<file path="config.mk">
export PLATFORM = asap7
export DESIGN_NAME = regfile_wb_arbiter_flat
export DESIGN_NICKNAME = d
export VERILOG_FILES = /design/src/rtl/regfile_wb_arbiter_if.sv /design/src/rtl/regfile_wb_arbiter.sv /design/src/flat_wrapper.sv
export SDC_FILE = /design/constraint.sdc
export NUM_CORES = 1
export LEC_CHECK = 0
export BUFFER_PORTS_ARGS = -buffer_cell BUFx2_ASAP7_75t_R
export CAP_MARGIN = 20
export CORE_ASPECT_RATIO = 1.5
export CORE_MARGIN = 1.2
export CORE_UTILIZATION = 40
export CORNER = WC
export DETAILED_ROUTE_END_ITERATION = 8
export GPL_ROUTABILITY_DRIVEN = 0
export MAX_ROUTING_LAYER = M5
export PLACE_DENSITY = 0.71
export SYNTH_ARGS = -nofsm -noshare
export SYNTH_HDL_FRONTEND = slang
export SYNTH_SLANG_ARGS = --single-unit
</file>
<file path="constraint.sdc">
# times in ps, capacitances in fF
create_clock -name Clock -period 860 [get_ports Clock]
set_clock_uncertainty 15 [all_clocks]
set_input_delay 0 -clock Clock [delete_from_list [all_inputs] [get_ports Clock]]
set_output_delay 0 -clock Clock [all_outputs]
set_load 0.5 [all_outputs]
</file>
<file path="src/rtl/regfile_wb_arbiter_if.sv">
// Writeback, issue and register-file-write signals shared by the pipeline
// (master) and the writeback arbiter (slave).
interface regfile_wb_arbiter_if #(
  parameter int DATA_W = 32,
  parameter int ADDR_W = 5
);
  logic              alu_valid;
  logic [ADDR_W-1:0] alu_rd;
  logic [DATA_W-1:0] alu_data;
  logic              alu_ready;

  logic              mem_valid;
  logic [ADDR_W-1:0] mem_rd;
  logic [DATA_W-1:0] mem_data;
  logic              mem_ready;

  logic              issue_valid;
  logic [ADDR_W-1:0] issue_rd;
  logic              issue_ready;

  logic [ADDR_W-1:0] rs1;
  logic [ADDR_W-1:0] rs2;
  logic              raw_stall;

  logic              RegWrite;
  logic [ADDR_W-1:0] Write_Register;
  logic [DATA_W-1:0] Write_Data;

  modport master (
    output alu_valid, alu_rd, alu_data,
    input  alu_ready,
    output mem_valid, mem_rd, mem_data,
    input  mem_ready,
    output issue_valid, issue_rd,
    input  issue_ready,
    output rs1, rs2,
    input  raw_stall,
    input  RegWrite, Write_Register, Write_Data
  );

  modport slave (
    input  alu_valid, alu_rd, alu_data,
    output alu_ready,
    input  mem_valid, mem_rd, mem_data,
    output mem_ready,
    input  issue_valid, issue_rd,
    output issue_ready,
    input  rs1, rs2,
    output raw_stall,
    output RegWrite, Write_Register, Write_Data
  );
endinterface

</file>
<file path="src/rtl/regfile_wb_arbiter.sv">
// Round-robin arbiter for the register-file write port (ALU vs. load) with a
// busy scoreboard that lets decode stall on pending writes.
//
//  state   | meaning
//  PTR_ALU | ALU wins the next contended cycle
//  PTR_MEM | load wins the next contended cycle
module regfile_wb_arbiter #(
  parameter int DATA_W = 32,
  parameter int ADDR_W = 5,
  parameter int NREG   = 32
) (
  input  logic                  Clock,
  input  logic                  Reset,
  regfile_wb_arbiter_if.slave   bus
);

  typedef enum logic {PTR_ALU = 1'b0, PTR_MEM = 1'b1} ptr_e;

  ptr_e              ptr_q, ptr_d;
  logic              alu_gnt, mem_gnt;

  logic              reg_write_q, reg_write_d;
  logic [ADDR_W-1:0] wr_reg_q, wr_reg_d;
  logic [DATA_W-1:0] wr_data_q, wr_data_d;
  logic [NREG-1:0]   busy_q, busy_d;

  logic [ADDR_W-1:0] sel_rd;
  logic [DATA_W-1:0] sel_data;
  logic              issue_set;

  always_ff @(posedge Clock) begin
    if (Reset) ptr_q <= PTR_ALU;
    else       ptr_q <= ptr_d;
  end

  always_comb begin
    ptr_d = ptr_q;
    if (alu_gnt)      ptr_d = PTR_MEM;
    else if (mem_gnt) ptr_d = PTR_ALU;
  end

  // No handshake completes while Reset is held, so nothing is recorded.
  always_comb begin
    alu_gnt = 1'b0;
    mem_gnt = 1'b0;
    if (!Reset) begin
      alu_gnt = bus.alu_valid & (~bus.mem_valid | (ptr_q == PTR_ALU));
      mem_gnt = bus.mem_valid & (~bus.alu_valid | (ptr_q == PTR_MEM));
    end
  end

  assign bus.alu_ready = alu_gnt;
  assign bus.mem_ready = mem_gnt;

  always_comb begin
    sel_rd      = alu_gnt ? bus.alu_rd   : bus.mem_rd;
    sel_data    = alu_gnt ? bus.alu_data : bus.mem_data;
    reg_write_d = 1'b0;
    wr_reg_d    = wr_reg_q;
    wr_data_d   = wr_data_q;
    if (alu_gnt | mem_gnt) begin
      reg_write_d = (sel_rd != '0);
      wr_reg_d    = sel_rd;
      wr_data_d   = sel_data;
    end
  end

  assign issue_set = bus.issue_valid & bus.issue_ready & (bus.issue_rd != '0);

  // Clear first so a same-edge issue to the register being written wins.
  always_comb begin
    busy_d = busy_q;
    if (reg_write_q) busy_d[wr_reg_q] = 1'b0;
    if (issue_set)   busy_d[bus.issue_rd] = 1'b1;
    busy_d[0] = 1'b0;
  end

  always_ff @(posedge Clock) begin
    if (Reset) begin
      reg_write_q <= 1'b0;
      wr_reg_q    <= '0;
      wr_data_q   <= '0;
      busy_q      <= '0;
    end else begin
      reg_write_q <= reg_write_d;
      wr_reg_q    <= wr_reg_d;
      wr_data_q   <= wr_data_d;
      busy_q      <= busy_d;
    end
  end

  assign bus.issue_ready    = ~busy_q[bus.issue_rd];
  assign bus.raw_stall      = ((bus.rs1 != '0) & busy_q[bus.rs1]) |
                              ((bus.rs2 != '0) & busy_q[bus.rs2]);
  assign bus.RegWrite       = reg_write_q;
  assign bus.Write_Register = wr_reg_q;
  assign bus.Write_Data     = wr_data_q;

endmodule

</file>
<file path="src/flat_wrapper.sv">
// flat-port wrapper written by rule: the top's interface ports become plain ports
module regfile_wb_arbiter_flat 
#(
  parameter int DATA_W = 32,
  parameter int ADDR_W = 5,
  parameter int NREG   = 32
)
  (Clock, Reset, bus_alu_valid, bus_alu_rd, bus_alu_data, bus_alu_ready, bus_mem_valid, bus_mem_rd, bus_mem_data, bus_mem_ready, bus_issue_valid, bus_issue_rd, bus_issue_ready, bus_rs1, bus_rs2, bus_raw_stall, bus_RegWrite, bus_Write_Register, bus_Write_Data);
  regfile_wb_arbiter_if #(.DATA_W(DATA_W), .ADDR_W(ADDR_W)) bus_i ();
  input  logic Clock;
  input  logic Reset;
  input wire logic [$bits(bus_i.alu_valid)-1:0] bus_alu_valid;
  input wire logic [$bits(bus_i.alu_rd)-1:0] bus_alu_rd;
  input wire logic [$bits(bus_i.alu_data)-1:0] bus_alu_data;
  output wire logic [$bits(bus_i.alu_ready)-1:0] bus_alu_ready;
  input wire logic [$bits(bus_i.mem_valid)-1:0] bus_mem_valid;
  input wire logic [$bits(bus_i.mem_rd)-1:0] bus_mem_rd;
  input wire logic [$bits(bus_i.mem_data)-1:0] bus_mem_data;
  output wire logic [$bits(bus_i.mem_ready)-1:0] bus_mem_ready;
  input wire logic [$bits(bus_i.issue_valid)-1:0] bus_issue_valid;
  input wire logic [$bits(bus_i.issue_rd)-1:0] bus_issue_rd;
  output wire logic [$bits(bus_i.issue_ready)-1:0] bus_issue_ready;
  input wire logic [$bits(bus_i.rs1)-1:0] bus_rs1;
  input wire logic [$bits(bus_i.rs2)-1:0] bus_rs2;
  output wire logic [$bits(bus_i.raw_stall)-1:0] bus_raw_stall;
  output wire logic [$bits(bus_i.RegWrite)-1:0] bus_RegWrite;
  output wire logic [$bits(bus_i.Write_Register)-1:0] bus_Write_Register;
  output wire logic [$bits(bus_i.Write_Data)-1:0] bus_Write_Data;
  assign bus_i.alu_valid = bus_alu_valid;
  assign bus_i.alu_rd = bus_alu_rd;
  assign bus_i.alu_data = bus_alu_data;
  assign bus_alu_ready = bus_i.alu_ready;
  assign bus_i.mem_valid = bus_mem_valid;
  assign bus_i.mem_rd = bus_mem_rd;
  assign bus_i.mem_data = bus_mem_data;
  assign bus_mem_ready = bus_i.mem_ready;
  assign bus_i.issue_valid = bus_issue_valid;
  assign bus_i.issue_rd = bus_issue_rd;
  assign bus_issue_ready = bus_i.issue_ready;
  assign bus_i.rs1 = bus_rs1;
  assign bus_i.rs2 = bus_rs2;
  assign bus_raw_stall = bus_i.raw_stall;
  assign bus_RegWrite = bus_i.RegWrite;
  assign bus_Write_Register = bus_i.Write_Register;
  assign bus_Write_Data = bus_i.Write_Data;
  regfile_wb_arbiter #(.DATA_W(DATA_W), .ADDR_W(ADDR_W), .NREG(NREG)) u_core (.Clock(Clock), .Reset(Reset), .bus(bus_i));
endmodule
</file>
==> results of run 1 <==
critical path: stages, from the launching register on:
cell	delay (ps)
DFFHQNx1	96
INVx1	21
AO21x2	114
INVx2	137
AND2x2	65
AO21x1	34
BUFx2	31
OA21x2	35
BUFx2	28
sequential cells by signal, indices dropped and copies added, names as in the netlist:
name / cells
u_core.bus.Write_Data: 32
u_core.bus.Write_Register: 5
u_core.busy_q: 31
u_core.ptr_q: 1
u_core.bus.RegWrite: 1
path summary, 6_finish.rpt:
check | depth (start not counted) | to
hold / removal | 6 | u_core.ptr_q
hold reg to reg | 2 | u_core.busy_q[24]
setup reg to reg | 8 | u_core.bus.RegWrite
setup / recovery | 8 | u_core.bus.RegWrite
cell usage after synthesis:
library cell / number
BUFx3: 5
OR4x1: 2
OR3x1: 18
AND5x2: 3
BUFx5: 1
AND2x2: 55
OR4x2: 7
BUFx4f: 1
AO22x1: 9
NOR2x1: 10
BUFx6f: 2
NAND2x1: 88
AOI22x1: 1
OA211x2: 69
NAND2x2: 1
OAI21x1: 2
AO221x1: 2
NAND3x1: 1
INVx1: 78
AND4x2: 1
AND3x1: 24
OA21x2: 12
OR2x4: 1
OR5x1: 3
AOI221x1: 2
BUFx2: 79
BUFx8: 1
AO21x1: 67
BUFx10: 1
OR5x2: 1
BUFx12f: 2
AO32x1: 11
OA31x2: 1
AOI21x1: 19
DFFHQNx1: 70
AND3x2: 2
metal layers:
metal / vias up / track usage [%]
M1: 2568 / -
M2: 3314 / 16.45
M3: 353 / 17.85
M4: 53 / 4.533
M5: 0 / 2.471
M6: 0 / -
M7: - / -
metrics by stage:
stage,setup slack (ps),power [mW],instances
after global routing,239.8,0.2046,971
after floorplan,397.3,0.1234,652
final,270.8,0.1985,971
after global placement,238.0,0.1317,817
after detailed placement,234.6,0.1318,817
after CTS,272.0,0.1988,971
cells by family after synthesis:
kind of cell,count (synthesis)
flops,70
buf+inv,170
simple gates,217
compound gates,195
cell type report:
cell class	count	area (um2)	area share, %
clock buffers	15	1.939	2.137
multi-input cells	412	41.31	45.51
clock inverters	1	0.07290	0.08032
inverters	78	3.441	3.791
repair buffers	275	20.09	22.14
flip-flops and latches	70	20.41	22.49
well taps	120	3.499	3.855
repair_timing:
item,CTS,global route
hold endpoints to repair,70,0
hold buffers,138,0
gates resized for setup,0,0
where the power goes:
group	internal (mW)	switching (mW)
sequential	0.0803	0.00312
clock	0.0330	0.0266
combinational	0.0308	0.0236
total	0.144	0.0533
==> results by group, run 1 <==
Clock network
  – Clock sinks: 70
  – Max clock buf depth: 2
  – CTS root buf: BUFx4
  – Clk Latency, worst-skew pair: 91 ps
  – Clock Pin Slew Worst Setup and Hold Paths: 35 ps
  – CTS tree: done
  – Post-CTS Setup Bufs: 0
  – H-Tree Level Count: 3
  – CTS Buf Count: 9

Floorplan
  – Die width: 13.41 um
  – Ports: 136
  – Core Rows: 60
  – CORE AREA: 177.6 um2
  – Starting Density: 40.96%
  – Die Height: 18.92 um
  – Full die area: 253.7 um2

Synth
  – Post-synthesis compound-gate area fraction: 29.02%
  – Xor/xnor share of the synthesized area: 0%
  – Post-synthesis cell type count: 36
  – Synthesized area: 72.74 um2
  – Top cell type by total area after synthesis: DFFHQNx1
  – Adder-Cell Fraction of Synth Area: 0%
  – Syn_nets: 746
  – Seq/Total Area, Yosys: 28.06%
  – Yosys reg bits: 70
  – Syn_area_per_cell: 0.1116 um2
  – Top-area cell type share of the netlist area: 28.06%
  – Top post-synthesis cells by area: DFFHQNx1 (28%), OA211x2 (11%), NAND2x1 (11%)
  – Largest family of logic cells by synthesized area: compound AO/OA/AOI/OAI gates
  – Area share of and/or/nand/nor cells after synthesis: 27.74%
  – Synth Warn #: 1
  – Syn Inst Count: 652

Critical path
  – Crit. Startpoint: u_core.ptr_q
  – Arrival time at the worst endpoint: 662 ps
  – Worst setup SP type: flip-flop
  – CP required: 933 ps
  – Type of the worst setup path: reg2reg
  – Reg-to-reg startpoint: u_core.ptr_q
  – Crit path max fanout: 39
  – Critical Path Sink Type: flip-flop
  – R2r setup slk: 271 ps

Routing
  – Iter 0 DRT Violations: 117
  – Final ANT Viol Nets: 0
  – Detail Route M4 WL: 217 um
  – Residual DRC: 0
  – Initial DRT Pass Iterations: 4
  – Top layer in use: M5
  – Drt via density: 6.476
  – WL M3: 904 um
  – M2 wire length: 612 um
  – WL/cell: 1.842 um
  – Via Count: 6288
  – WL final: 1789 um

STA
  – F_max: 1697 MHz
  – Relative max-transition margin: 31.98%
  – Final Hold Viols: 0
  – Setup TNS: 0 ps
  – RSZ-0062 raised after global routing: false
  – Final Max Slew Viols: 0
  – Hold slack: 5.364 ps
  – Finish-stage setup viols: 0
  – Tcrit/Tclk final: 68.51%
  – Worst slew pin tran: 217.7 ps
  – Tmin final: 589.2 ps

Power
  – Power Density: 2187 mW/mm2
  – Leak: 1090 nW
  – Peak VDD IR: 777.6 uV

Cells and area
  – Most frequent cells in the layout: BUFx2 (276), NAND2x1 (88), INVx1 (76), DFFHQNx1 (70), OA211x2 (69)
  – Commonest non-fill, non-tap cell in the layout: BUFx2
  – # fillers: 897
  – Area Growth Syn to Fin: 24.77%
  – ANT cells: 0
  – Final nets: 940
  – Final Util: 51.11%
  – Final instance area: 90.76 um2
  – Ratio of cells with drive above 1 in the final layout: 52.53%

GRT
  – Number of global-route vias before repair: 6070
  – Total GRT Usage: 11.06%
  – First-pass GRT wire length: 2844 um
  – Remaining global-route overflow: 0
  – Pin count of the biggest net entering global routing: 76

Placement
  – Cell Area, Placed: 78.69 um2
  – PortBufs: 135
  – DP HPWL: 1303 um

Run status
  – Status: finished, final reports clean

Min path
  – Hold wc startpoint: bus_alu_valid
  – Min-Delay Path Class: in2reg

Flow run
  – Max Cap Viol: 0
(Power assumes the default switching activity.)
==> run 2, diff against run 1 <==
--- a/config.mk
+++ b/config.mk
@@ -14,7 +14,7 @@
 export DETAILED_ROUTE_END_ITERATION = 8
 export GPL_ROUTABILITY_DRIVEN = 0
 export MAX_ROUTING_LAYER = M5
-export PLACE_DENSITY = 0.71
+export PLACE_DENSITY = 0.73
 export SYNTH_ARGS = -nofsm -noshare
 export SYNTH_HDL_FRONTEND = slang
 export SYNTH_SLANG_ARGS = --single-unit
==> constraint.sdc (replaced) <==
# times in ps, capacitances in fF
create_clock -name Clock -period 500 [get_ports Clock]
set_clock_uncertainty 15 [all_clocks]
set_input_delay 0 -clock Clock [delete_from_list [all_inputs] [get_ports Clock]]
set_output_delay 0 -clock Clock [all_outputs]
set_load 0.5 [all_outputs]
==> run 2 against run 1 <==
The run now ends with negative setup slack unresolved. Hold slack got worse by 4.1 ps. Non-clock buffer count increased by 19. Total power increased by 81%. First-iteration DRC count increased by 15%. Utilization increased by 1.2 points. Sequential share of layout area decreased by 0.52 points. Die area unchanged. Worst setup slack got worse by 270 ps. Cell count increased by 2.0%. Sequential power increased by 71%. Global-route usage increased by 0.052 points. Largest cell class unchanged.
==> results by group, run 2 (synthesized netlist as in run 1, its figures left out) <==
Run status
  – Status: finished, violations left
  – Failing checks: negative setup slack

Floorplan
  – Starting Density: 40.96% (unchanged)
  – Die Height: 18.92 um (unchanged)
  – Core Rows: 60 (unchanged)
  – Full die area: 253.7 um2 (unchanged)
  – Die width: 13.41 um (unchanged)
  – Ports: 136 (unchanged)
  – CORE AREA: 177.6 um2 (unchanged)

Clock network
  – CTS root buf: BUFx4
  – Max clock buf depth: 2 (unchanged)
  – Clock sinks: 70 (unchanged)
  – CTS Buf Count: 9 (unchanged)
  – H-Tree Level Count: 3 (unchanged)
  – CTS tree: done
  – Clock Pin Slew Worst Setup and Hold Paths: 37 ps (+2 ps)
  – Clk Latency, worst-skew pair: 94 ps (+2 ps)

Critical path
  – Critical Path Sink Type: output port
  – R2R cell count: 9 (+1)
  – Crit path max fanout: 3 (-92%)
  – Worst setup path endpoint: bus_raw_stall
  – Type of the worst setup path: reg2out
  – Arrival time at the worst endpoint: 489 ps (-173 ps)
  – R2r setup slk: 11 ps (-259 ps)
  – Reg2reg end: u_core.busy_q[27]
  – Crit. Startpoint: u_core.busy_q[15]
  – CP required: 485 ps (-448 ps)
  – Worst setup SP type: flip-flop
  – Reg-to-reg startpoint: u_core.busy_q[3]

STA
  – Tcrit/Tclk final: 100.8%
  – Final Hold Viols: 0 (unchanged)
  – Finish-stage setup viols: 1 (+1)
  – Final WS setup: -3.815 ps (-274.7 ps)
  – Tmin final: 503.8 ps
  – F_max: 1985 MHz
  – RSZ-0062 raised after global routing: true
  – Final Max Slew Viols: 0 (unchanged)
  – Worst slew pin tran: 203.6 ps (-14.04 ps)
  – Relative max-transition margin: 36.37% (+4.4 points)

Routing
  – Iter 0 DRT Violations: 135 (+15%)
  – Residual DRC: 0 (unchanged)
  – Via Count: 6349 (+0.97%)
  – Initial DRT Pass Iterations: 5 (+1)
  – Drt via density: 6.413 (-0.97%)
  – WL M3: 943 um (+4.3%)
  – Final ANT Viol Nets: 0 (unchanged)
  – WL final: 1827 um (+2.1%)
  – M2 wire length: 621 um (+1.5%)
  – Detail Route M4 WL: 212 um (-2.3%)
  – WL/cell: 1.845 um (+0.16%)

Power
  – Power Density: 3862 mW/mm2 (+77%)
  – Leak: 1132 nW (+3.8%)
  – Peak VDD IR: 1513 uV (+95%)
  – Tot Pwr: 358.8 uW (+81%)

Cells and area
  – Commonest non-fill, non-tap cell in the layout: BUFx2
  – Most frequent cells in the layout: BUFx2 (285), NAND2x1 (88), INVx1 (76), DFFHQNx1 (70), OA211x2 (69)
  – Area Growth Syn to Fin: 27.74%
  – # fillers: 866 (-3.5%)
  – Final nets: 959 (+2.0%)
  – Final Util: 52.32% (+1.2 points)
  – ANT cells: 0 (unchanged)
  – Ratio of cells with drive above 1 in the final layout: 53.56% (+1.0 points)
  – Max reg flops: 32 (unchanged)

Placement
  – DP HPWL: 1317 um (+1.1%)
  – PortBufs: 135 (unchanged)
  – Place WS: 35.91 ps (-198.7 ps)

GRT
  – Total GRT Usage: 11.11% (+0.052 points)
  – First-pass GRT wire length: 2855 um (+0.39%)
  – Number of global-route vias before repair: 6126 (+0.92%)
  – Remaining global-route overflow: 0 (unchanged)
  – Pin count of the biggest net entering global routing: 66 (-13%)

Min path
  – Min-Delay Path Class: in2reg
  – Worst hold stages: 5 (-1)

Flow run
  – Max Cap Viol: 0 (unchanged)
[run 2: cell types whose count changed in the layout (fill, tap and decap cells not counted), sizes merged]
cell / change
BUF: +16
INV: +3
[run 2: critical path, cell delays in order (launching register included)]
cell and delay, ps:
DFFHQNx1 85, BUFx2 41, NAND2x1 15, OA211x2 62, OA21x2 37, OR4x1 54, OA21x2 28, AO221x1 46
BUFx3 27
[run 2: metrics by stage]
step | hold WS, ps | cells | TNS [ps] | area, um2
CTS | 0.2367 | 985 | -5.285 | 92.32
detailed placement | 39.97 | 833 | 0 | 80.00
finish | 1.254 | 990 | -3.815 | 92.92
floorplan | 2.301 | 652 | 0 | 72.74
global route | 2.552 | 990 | -34.78 | 92.92
global placement | 38.01 | 833 | 0 | 80.00
[run 2: timing repair]
item / CTS / global route
setup buffers: 5 / 5
hold endpoints to repair: 70 / 0
cloned: 0 / 0
hold buffers: 134 / 0
resized for setup: 2 / 4
pin swaps: 1 / 5
setup endpoints to repair: 1 / 4
[run 2: cell type report]
type	count	area [um2]	share of cell area, %
timing repair buffer	294	21.74	23.40
tap	120	3.499	3.766
clock buffer	12	1.997	2.150
inverter	78	3.441	3.703
clock inverter	4	0.3645	0.3923
sequential	70	20.41	21.97
multi-input combinational	412	41.47	44.63
[run 2: how the worst min path moves through the flow]
stage                               start               end  slack [ps]
after CTS                 bus_issue_rd[1]  u_core.busy_q[1]         0.2
after floorplan             bus_mem_valid     bus_mem_ready           2
after detailed placement    bus_mem_valid      u_core.ptr_q          40
after global routing      bus_issue_rd[1]  u_core.busy_q[1]           3
after global placement      bus_mem_valid      u_core.ptr_q          38
final                     bus_issue_rd[1]  u_core.busy_q[1]           1
[run 2: layer usage]
layer / part of all wire, % / GRT usage (%) / vias to the layer above
M2: 34 / 16.23 / 3304
M6: 0 / - / 0
M5: 2.7 / 2.549 / 0
M4: 12 / 4.095 / 56
M3: 52 / 18.46 / 383
M7: 0 / - / -
M1: - / - / 2606
[run 2: report_power, final]
group | internal (mW) | switching, mW | leakage, nW
Sequential | 0.138 | 0.00521 | 188
Combinational | 0.0546 | 0.0414 | 899
Clock | 0.0668 | 0.0518 | 44.9
Total | 0.259 | 0.0984 | 1130
==> run 3, diff against run 2 <==
--- a/config.mk
+++ b/config.mk
@@ -6,13 +6,13 @@
 export NUM_CORES = 1
 export LEC_CHECK = 0
 export BUFFER_PORTS_ARGS = -buffer_cell BUFx2_ASAP7_75t_R
-export CAP_MARGIN = 20
 export CORE_ASPECT_RATIO = 1.5
 export CORE_MARGIN = 1.2
 export CORE_UTILIZATION = 40
 export CORNER = WC
 export DETAILED_ROUTE_END_ITERATION = 8
 export GPL_ROUTABILITY_DRIVEN = 0
+export GPL_TIMING_DRIVEN = 0
 export MAX_ROUTING_LAYER = M5
 export PLACE_DENSITY = 0.73
 export SYNTH_ARGS = -nofsm -noshare
==> run 3 against run 2 <==
The run now ends clean. Count of clock-buffer cells in the layout rose by 3. Utilization fell by 0.074 points. Total power fell by 5.6%. Flip-flop and latch count did not move. Via count fell by 1.8%. Clock power fell by 17%. Combinational power barely moved. Global-route usage rose by 0.45 points. Critical path depth fell by 1. Routed wire length rose by 3.5%. Fmax rose by 2.0%. Critical path type unchanged. Critical endpoint unchanged.
==> results by group, run 3 (synthesized netlist as in run 1, its figures left out) <==
Critical path
  – Critical Path Sink Type: output port
  – R2R cell count: 8 (-1)
  – Worst setup path endpoint: bus_raw_stall
  – Reg-to-reg startpoint: u_core.busy_q[19]
  – Crit path max fanout: 4 (+1)
  – Type of the worst setup path: reg2out
  – CP required: 485 ps (about the same)
  – Reg2reg end: u_core.busy_q[10]
  – Crit. Startpoint: u_core.busy_q[31]
  – Worst setup SP type: flip-flop
  – R2r setup slk: 15 ps (+4 ps)
  – Arrival time at the worst endpoint: 479 ps (-10 ps)

STA
  – Final Max Slew Viols: 0 (unchanged)
  – Relative max-transition margin: 63.69% (+27 points)
  – Setup TNS: 0 ps (+3.815 ps)
  – Final WS setup: 6.279 ps (+10.09 ps)
  – Hold slack: 0.8474 ps (-0.4066 ps)
  – Finish-stage setup viols: 0 (-1)
  – Tcrit/Tclk final: 98.74% (-2.0 points)
  – Tmin final: 493.7 ps (-10.09 ps)
  – F_max: 2025 MHz (+2.0%)
  – Worst slew pin tran: 116.2 ps (-87.41 ps)
  – Final Hold Viols: 0 (unchanged)
  – RSZ-0062 raised after global routing: true

GRT
  – Total GRT Usage: 11.56% (+0.45 points)
  – First-pass GRT wire length: 2918 um (+2.2%)
  – Remaining global-route overflow: 0 (unchanged)
  – Number of global-route vias before repair: 6051 (-1.2%)
  – Pin count of the biggest net entering global routing: 12 (-82%)

Flow run
  – Max Cap Viol: 0 (unchanged)

Power
  – Tot Pwr: 338.7 uW (-5.6%)
  – Power Density: 3651 mW/mm2 (-5.5%)
  – Peak VDD IR: 1272 uV (-16%)
  – Leak: 1166 nW (+3.0%)

Clock network
  – CTS Buf Count: 9 (unchanged)
  – CTS tree: done
  – Clock Pin Slew Worst Setup and Hold Paths: 33 ps (-4 ps)
  – Max clock buf depth: 2 (unchanged)
  – Clock sinks: 70 (unchanged)
  – CTS root buf: BUFx4
  – H-Tree Level Count: 3 (unchanged)
  – Clk Latency, worst-skew pair: 92 ps (-2 ps)

Cells and area
  – ANT cells: 0 (unchanged)
  – Most frequent cells in the layout: BUFx2 (273), NAND2x1 (88), INVx1 (78), DFFHQNx1 (70), OA211x2 (69)
  – Ratio of cells with drive above 1 in the final layout: 52.95% (-0.62 points)
  – Multi-input gate area: 41.45 um2 (about the same)
  – Commonest non-fill, non-tap cell in the layout: BUFx2
  – # fillers: 948 (+9.5%)
  – Register Area: 20.41 um2 (unchanged)
  – Max reg flops: 32 (unchanged)
  – Area Growth Syn to Fin: 27.56%
  – Final nets: 954 (-0.52%)
  – Final Util: 52.25% (-0.074 points)

Floorplan
  – Core Rows: 60 (unchanged)
  – Full die area: 253.7 um2 (unchanged)
  – CORE AREA: 177.6 um2 (unchanged)
  – Starting Density: 40.96% (unchanged)
  – Die Height: 18.92 um (unchanged)
  – Die width: 13.41 um (unchanged)
  – Ports: 136 (unchanged)

Routing
  – Residual DRC: 0 (unchanged)
  – Top layer in use: M5
  – Final ANT Viol Nets: 0 (unchanged)
  – WL/cell: 1.920 um (+4.0%)
  – Iter 0 DRT Violations: 177 (+31%)
  – WL M3: 989 um (+4.9%)
  – Initial DRT Pass Iterations: 4 (-1)
  – WL final: 1891 um (+3.5%)
  – Drt via density: 6.332 (-1.3%)
  – M2 wire length: 648 um (+4.3%)
  – Via Count: 6237 (-1.8%)
  – Detail Route M4 WL: 186 um (-12%)

Placement
  – Place WS: 2.285 ps (-33.62 ps)
  – PortBufs: 130 (-3.7%)
  – DP HPWL: 1497 um (+14%)

Min path
  – Min-Delay Path Class: in2reg

Run status
  – Status: finished, final reports clean
-- run 3: cell types whose count changed in the layout (fill, tap and decap cells not counted), sizes merged --
cell / change
BUF: -2
INV: -3
-- run 3: worst max-delay path, stage by stage, from the launching register on --
cell and delay, ps:
DFFHQNx1 103, NAND2x1 20, OA211x2 57, OR3x1 44
OA211x2 53, OA21x2 37, AO221x1 46, BUFx3 27
-- run 3: repair_timing --
action / 4_1_cts / 5_1_grt
endpoints found under the hold margin: 56 / 2
setup endpoints to repair: 1 / 14
hold buffers: 56 / 2
resized for setup: 0 / 5
pin swaps: 2 / 17
setup buffers: 4 / 5
-- run 3: how the worst min path moves through the flow --
| stage | startpoint | endpoint | cells past startpoint |
|---|---|---|---|
| detailed placement | Reset | u_core.busy_q[1] | 2 |
| floorplan | bus_mem_valid | bus_mem_ready | 1 |
| global route | bus_issue_rd[2] | u_core.busy_q[3] | 5 |
| finish | bus_mem_rd[1] | u_core.bus.Write_Register[1] | 4 |
| CTS | bus_mem_data[15] | u_core.bus.Write_Data[15] | 4 |
| global placement | Reset | u_core.busy_q[1] | 2 |
-- run 3: through the flow --
step	instance area, um2	std cells
floorplan	72.74	652
global placement	85.72	902
detailed placement	85.72	902
CTS	92.01	978
global route	92.79	985
finish	92.79	985
-- run 3: area by class of cell --
cell class / instances / share of cell area, %
flip-flops and latches: 70 / 22.00
plain buffers: 92 / 8.218
multi-input cells: 412 / 44.67
inverters: 78 / 3.677
clock inverters: 1 / 0.07857
clock buffers: 15 / 1.980
repair buffers: 197 / 15.60
well taps: 120 / 3.771
-- run 3: power by group --
| part | switching, mW | leakage [nW] | internal, mW |
|---|---|---|---|
| registers | 0.00537 | 188 | 0.138 |
| logic | 0.0415 | 945 | 0.0542 |
| clock network | 0.0457 | 33.4 | 0.0527 |
| total | 0.0925 | 1170 | 0.245 |
-- run 3: per-layer routing --
metal | track usage (%) | up-vias
M1 | - | 2596
M2 | 16.55 | 3268
M3 | 19.68 | 314
M4 | 3.611 | 59
M5 | 3.018 | 0
M6 | - | 0
M7 | - | -
